[config.mk]
export PLATFORM = ihp-sg13g2
export DESIGN_NAME = demux_1to4_stream
export DESIGN_NICKNAME = d
export VERILOG_FILES = /design/src/rtl/demux_1to4_stream.sv
export SDC_FILE = /design/constraint.sdc
export NUM_CORES = 1
export LEC_CHECK = 0
export BUFFER_PORTS_ARGS = -buffer_cell sg13g2_buf_2
export CAP_MARGIN = 10
export CORE_MARGIN = 35
export CORE_UTILIZATION = 57
export DETAILED_ROUTE_END_ITERATION = 16
export PLACE_DENSITY = 0.82
export SYNTH_ARGS = -nofsm -noshare
export SYNTH_HDL_FRONTEND = slang
export SYNTH_SLANG_ARGS = --single-unit
[constraint.sdc]
create_clock -name clk -period 2.9 [get_ports clk]
set_input_delay 0.435 -clock clk [delete_from_list [all_inputs] [get_ports clk]]
set_output_delay 0.435 -clock clk [all_outputs]
set_load 0.03 [all_outputs]
[src/rtl/demux_1to4_stream.sv]
// demux_1to4_stream: routes a valid/ready input stream to four output channels,
// each buffered by its own small FIFO. The target channel comes from in_sel
// (steered) or from a strictly rotating pointer (round-robin).
module demux_1to4_stream #(
    parameter int unsigned WIDTH = 8,
    parameter int unsigned DEPTH = 2
) (
    input  logic                 clk,
    input  logic                 rst,
    input  logic [WIDTH-1:0]     in_data,
    input  logic [1:0]           in_sel,
    input  logic                 in_mode,
    input  logic                 in_valid,
    output logic                 in_ready,
    output logic [4*WIDTH-1:0]   out_data,
    output logic [3:0]           out_valid,
    input  logic [3:0]           out_ready,
    output logic [1:0]           rr_ptr,
    output logic [15:0]          acc_count
);

    localparam int unsigned AW = $clog2(DEPTH);

    logic [WIDTH-1:0] mem  [4][DEPTH];
    logic [AW:0]      wptr [4];
    logic [AW:0]      rptr [4];
    logic [3:0]       full;
    logic [3:0]       empty;
    logic [3:0]       pop;
    logic [1:0]       target;
    logic             push;

    // FIFO status flags: extra pointer MSB distinguishes full from empty
    always_comb begin
        full  = '0;
        empty = '0;
        for (int i = 0; i < 4; i++) begin
            empty[i] = (wptr[i] == rptr[i]);
            full[i]  = (wptr[i][AW] != rptr[i][AW]) &&
                       (wptr[i][AW-1:0] == rptr[i][AW-1:0]);
        end
    end

    // Target selection and input handshake; in_ready never looks at in_valid
    always_comb begin
        target   = in_mode ? rr_ptr : in_sel;
        in_ready = ~full[target];
        push     = in_valid & in_ready;
    end

    // Output side: head word of each non-empty FIFO, zero when empty
    always_comb begin
        out_data  = '0;
        out_valid = ~empty;
        pop       = ~empty & out_ready;
        for (int i = 0; i < 4; i++) begin
            if (!empty[i]) begin
                out_data[i*WIDTH +: WIDTH] = mem[i][rptr[i][AW-1:0]];
            end
        end
    end

    // FIFO storage, pointers, rotation pointer and accept counter
    always_ff @(posedge clk or posedge rst) begin
        if (rst) begin
            for (int i = 0; i < 4; i++) begin
                wptr[i] <= '0;
                rptr[i] <= '0;
                for (int j = 0; j < int'(DEPTH); j++) begin
                    mem[i][j] <= '0;
                end
            end
            rr_ptr    <= 2'd0;
            acc_count <= 16'd0;
        end else begin
            for (int i = 0; i < 4; i++) begin
                if (pop[i]) begin
                    rptr[i] <= rptr[i] + (AW+1)'(1);
                end
                if (push && (target == 2'(i))) begin
                    mem[i][wptr[i][AW-1:0]] <= in_data;
                    wptr[i] <= wptr[i] + (AW+1)'(1);
                end
            end
            if (push) begin
                acc_count <= acc_count + 16'd1;
                if (in_mode) begin
                    rr_ptr <= rr_ptr + 2'd1;
                end
            end
        end
    end

endmodule

==> impl_results.md, run 1 <==
- Status: complete, but fails checks
- Failing checks: max-fanout violations
- Synth top area share: 56.1%
- Req. time, crit path: 2.47 ns
- Aggregate global routing overflow: 0
- Wire length on Metal2: 7.50 mm
- Die area: 0.0371 mm2
- Root Driver: buf_4
- GPL Wtd Cong: 0.541
- Fin Hold WS: 0.278 ns
- Largest net degree at the start of global routing: 17
- FMAX: 536 MHz
- Pwr dens: 616 mW/mm2
- Synthesized area per cell: 20.6 um2
- Period minus WS final: 1.87 ns
- # diodes: 0
- Wire per inst: 28.7 um
- Max-fanout violation count: 1
- WL Metal4: 125 um
- Synth top area cells: dfrbpq_1, mux2_1, xnor2_1
- Via density: 5.98
- Clock latency on the worst-skew pair: 0.34 ns
- Via count: 3113
- Die W: 192 um
- WL Metal3: 7.33 mm
- Distinct cells, synth: 27
- Max FO, Critical Path: 6
- Synth cell count leaders: dfrbpq_1, mux2_1, nor2b_1, nor2_1, xnor2_1
- Core Rows: 31
- Io pins: 73
- Ys flop type: dfrbpq_1
- Placed cell area: 0.00906 mm2
- Antenna-violating nets left: 0
- Proportion of layout cells with a drive suffix above 1: 17.9%
- First-pass GRT wire length: 23.1 mm
- Setup violators final: 0
- Slew of the pin with the lowest slew margin: 0.449 ns
- Vias in the first global route: 3396
- Clock skew: 0.00208 ns
- Peak supply drop: 8.85 mV
- Period utilisation layout: 64.3%
- First DRT Iteration DRCs: 95
- Syn nets: 433
- RSZ-0062 raised after global routing: false
- Fin area: 0.00953 mm2
- # clock sinks: 98
- Post-route DRC: 0
- Worst-case clock buffer depth: 2
- Slew margin rel.: 82.1%
- CP Launch Type: flop
- Post-CTS Hold Buffers: 0
- Final Max Tran Viols: 0
- Syn. warnings: 1
- Final Hold Viols: 0
- Initial Util: 59.6%
- CTS tree: done
- Pwr Total: 0.00587 W
- Seq cells post-synth: 98
- Final nets: 527
- CP Capture Type: primary output
- Core Area: 0.0143 mm2
- Mapped Cells: 415
- Sequential area share after synthesis: 56.1%
- Final core utilization: 66.4%
- Fill cells: 666
- Mapped Area: 0.00855 mm2
- Tap Cells: 0
- CP Class: flop to primary output
- TritonRoute pass-1 iters: 4
- Final setup TNS: 0 ns
- Max-cap violations: 0
- Count leader, synth: dfrbpq_1
- Dominant cell type by area after synthesis: dfrbpq_1
- Initial antenna violation count: 0
- Routed wire length: 15.0 mm
- Post-DP HPWL: 11.6 mm
- Total track usage: 5.53%
- P_leak: 364 nW
- Cts bufs inserted: 17
- Post-CTS Resized: 0
- Post-CTS Setup Bufs: 0
- Port Buf Inserts: 72
- WP data arrival: 1.43 ns
- H-Tree Depth: 4
- Worst-path clk slew: 0.04 ns
- Syn-to-layout area delta: 11.4%
- Hold/Removal Path Class: primary input to flop
- Die H: 192 um
[cells by family (layout without fill, tap and decap cells)]
kind of cell              after synthesis  in the layout  share of synthesized area, %
and+or+nand+nor                       130            130                          13.4
DFF                                    98             98                          56.1
muxes                                  64             64                          13.6
xor gates and xnor gates               44             44                          7.47
buffers and inverters                  40            146                          5.22
AOI/OAI and AO/OA                      39             39                          4.20
[sequential cells by signal (all words and copies together) (netlist names)]
signal	flops
mem	64
acc_count	16
rptr	8
wptr	8
rr_ptr	2
[cell usage in the layout (no fill, tap or decap), drive strengths merged, types with 13 or more instances in the layout]
| cell type | Yosys | layout |
|---|---|---|
| nand3 | 13 | 13 |
| xnor2 | 36 | 36 |
| dfrbpq | 98 | 98 |
| inv | 6 | 20 |
| nor2b | 38 | 38 |
| mux2 | 64 | 64 |
| nand4 | 13 | 13 |
| buf | 34 | 126 |
| a21oi | 32 | 32 |
| nor2 | 38 | 38 |
[power breakdown]
group / internal, W / switching, W
Combinational: 0.000935 / 0.00123
Clock: 0.000431 / 0.000332
Sequential: 0.00267 / 0.000274
Total: 0.00403 / 0.00184
[per-stage QoR]
step	instances	worst slack (ns)
after CTS	521	1.02
after detailed placement	490	1.06
final	521	1.03
after global placement	490	1.12
after global routing	521	0.905
after floorplan	415	0.569
[worst paths after layout]
| check | startpoint | to | slack [ns] | depth (start not counted) |
|---|---|---|---|---|
| worst min register to register | acc_count[15]$_DFFE_PP0P_ | acc_count[15]$_DFFE_PP0P_ | 0.28 | 1 |
| worst max register to register | rptr[4]$_DFFE_PP0P_ | rr_ptr[1]$_DFFE_PP0P_ | 1.36 | 7 |
| worst max-delay path | rptr[4]$_DFFE_PP0P_ | in_ready | 1.03 | 5 |
| worst min-delay path | out_ready[3] | rptr[0]$_DFFE_PP0P_ | 0.28 | 3 |
| min in group asynchronous | rst | acc_count[0]$_DFFE_PP0P_ | 0.56 | 3 |
| max in group asynchronous | rst | mem[27]$_DFFE_PP0P_ | 1.78 | 5 |
[final cells by class]
class                      count  area (um2)  area share (%)
timing repair buffer         109         922            9.67
clock inverter                14        76.2           0.800
inverter                       6        32.7           0.343
multi-input combinational    277        3310            34.7
clock buffer                  17         392            4.11
sequential                    98        4800            50.4
[layer usage]
layer	part of all wire (%)	GRT usage [%]
Metal5	0	0
Metal3	49	9.86
Metal4	0.84	0
Metal2	50	12.5
[worst max-delay path, stage by stage (launching register included)]
cell and delay [ns]:
dfrbpq_1 0.27, xor2_1 0.26, nor2_1 0.09, a22oi_1 0.09, and3_1 0.22, buf_2 0.16
(Power assumes the default switching activity.)
==> run 2, diff against run 1 <==
--- a/config.mk
+++ b/config.mk
@@ -8,9 +8,9 @@
 export BUFFER_PORTS_ARGS = -buffer_cell sg13g2_buf_2
 export CAP_MARGIN = 10
 export CORE_MARGIN = 35
-export CORE_UTILIZATION = 57
+export CORE_UTILIZATION = 51
 export DETAILED_ROUTE_END_ITERATION = 16
-export PLACE_DENSITY = 0.82
+export PLACE_DENSITY = 0.77
 export SYNTH_ARGS = -nofsm -noshare
 export SYNTH_HDL_FRONTEND = slang
 export SYNTH_SLANG_ARGS = --single-unit
==> constraint.sdc (replaced) <==
create_clock -name clk -period 1.6 [get_ports clk]
set_input_delay 0.24 -clock clk [delete_from_list [all_inputs] [get_ports clk]]
set_output_delay 0.24 -clock clk [all_outputs]
set_load 0.03 [all_outputs]
==> run 2 against run 1 <==
Net effect:
- the run still ends with max-fanout violations unresolved
- die area grew 7.4%
- critical path depth grew 1
- design area grew 1.8%
- core utilization shrank 6.2 points
- highest routed layer unchanged
- global-route usage shrank 0.085 points
- hold slack lost 0.19 ns
==> impl_results.md, run 2 (synthesis results as in run 1) <==
- Peak supply drop: 21.4 mV
- Worst Setup Slack, final: 0.0936 ns
- Final Max Tran Viols: 0
- CP Capture Type: primary output
- Die H: 200 um
- Die area: 0.0398 mm2
- CP Launch Type: flop
- Slowest CP cell: dfrbpq_2
- First-pass GRT wire length: 24.1 mm
- Aggregate global routing overflow: 0
- WP data arrival: 1.27 ns
- Final Hold Viols: 0
- Slew margin rel.: 89.6%
- Crit-path cells: xor2_1, nor2_1, a22oi_1, and3_2, buf_8, buf_4
- Multi-input gate area: 0.00331 mm2
- Pwr Total: 0.0109 W
- Failing checks: max-fanout violations
- GRT busiest layer: Metal2
- Max-fanout violation count: 1
- Slew of the pin with the lowest slew margin: 0.262 ns
- Kind of cell adding the most delay to the critical path: simple AND/OR/NAND/NOR gates
- RSZ-0062 raised after global routing: true
- Final nets: 543
- Port Buf Inserts: 72
- Core Area: 0.0161 mm2
- Worst-path clk slew: 0.04 ns
- Metal4 Use GR: 0%
- Commonest cells after routing, fill and taps aside: dfrbpq_1, buf_2, mux2_1, buf_1, nor2b_1
- Worst Path Buf+Inv: 2
- Metal3 track demand over resource: 9.16%
- Total track usage: 5.45%
- H-Tree Depth: 4
- Largest net degree at the start of global routing: 17
- FF-to-FF setup slack: 0.22 ns
- Metal2 usage: 13.0%
- Most flops, register: mem
- Biggest regs: mem: 64 flops, acc_count: 16 flops
- Fin Hold WS: 0.0856 ns
- GPL Wtd Cong: 0.523
- FMAX: 664 MHz
- Dpl ws: 0.142 ns
- Number of flip-flops in the largest register: 64
- Req. time, crit path: 1.36 ns
- Hold/Removal Path Class: primary input to flop
- Root Driver: buf_4
- Initial Util: 53.1%
- Clock skew: 0.00400 ns
- Vias in the first global route: 3496
- Post-CTS Hold Buffers: 0
- # diodes: 0
- Via count: 3218
- First DRT Iteration DRCs: 192
- Post-route DRC: 0
- Period utilisation layout: 94.2%
- Core Rows: 33
- Most common cell after layout, fill and taps aside: dfrbpq_1
- Worst-case clock buffer depth: 2
- Fin cells: 537
- Max-cap violations: 0
- Initial antenna violation count: 0
- CP Class: flop to primary output
- Io pins: 73
- CTS tree: done
- Max FO, Critical Path: 8
- Period minus WS final: 1.51 ns
- P_leak: 463 nW
- Inst Count DP: 500
- Cts bufs inserted: 17
- Syn-to-layout area delta: 13.4%
- Antenna-violating nets left: 0
- Area taken by flip-flops and latches: 0.00481 mm2
- Setup violators final: 0
- Via density: 5.99
- TritonRoute pass-1 iters: 4
- Placed cell area: 0.00914 mm2
- # clock sinks: 98
- Wire per inst: 29.4 um
- Fin area: 0.00970 mm2
- Status: complete, but fails checks
- Die W: 200 um
- Routed wire length: 15.8 mm
- Worst path max stage delay: 0.22 ns
- Tap Cells: 0
- Fill cells: 820
- Pwr dens: 1120 mW/mm2
- Clock latency on the worst-skew pair: 0.34 ns
- Proportion of layout cells with a drive suffix above 1: 20.7%
- Post-DP HPWL: 12.2 mm
==> run 2: repair_timing <==
item	CTS	global route
setup endpoints to repair	1	18
pin swaps	2	2
setup buffers	2	4
endpoints found under the hold margin	0	0
resized for setup	6	13
==> run 2: routing by layer <==
metal	part of all wire, %	routed length (um)
Metal5	0	0
Metal4	0.94	149
Metal2	53	8290
Metal3	46	7330
==> run 2: worst paths after layout <==
check,cells past startpoint,to,startpoint
max,6,in_ready,rptr[4]$_DFFE_PP0P_
min,3,rptr[6]$_DFFE_PP0P_,out_ready[0]
max reg2reg,8,acc_count[13]$_DFFE_PP0P_,rptr[4]$_DFFE_PP0P_
min reg2reg,1,acc_count[15]$_DFFE_PP0P_,acc_count[15]$_DFFE_PP0P_
max in group asynchronous,4,mem[40]$_DFFE_PP0P_,rst
min in group asynchronous,2,wptr[1]$_DFFE_PP0P_,rst
==> run 2: stage by stage <==
step	utilization, %	TNS (ns)
2_1_floorplan	-	0
5_1_grt	60.2	-0.00168
4_1_cts	59.8	0
6_report	60.2	0
3_3_place_gp	56.7	0
3_5_place_dp	56.7	0
==> run 2: report_power, final <==
| part | internal [W] | switching (W) | total, W |
|---|---|---|---|
| registers | 0.00485 | 0.000497 | 0.00535 |
| logic | 0.00183 | 0.00230 | 0.00412 |
| clock network | 0.000782 | 0.000616 | 0.00140 |
==> run 2: worst register-to-register path, stage by stage, from the launching register on <==
cell,delay [ns]
dfrbpq_2,0.22
xor2_1,0.17
nor2_1,0.06
a22oi_1,0.09
and3_2,0.18
buf_1,0.09
buf_1,0.16
nand4_1,0.17
xnor2_1,0.12
==> run 2: cell type report <==
cell class	instances	area share, %
sequential	98	49.6
multi-input combinational	277	34.1
timing repair buffer	125	11.1
clock buffer	17	4.04
clock inverter	14	0.785
inverter	6	0.355
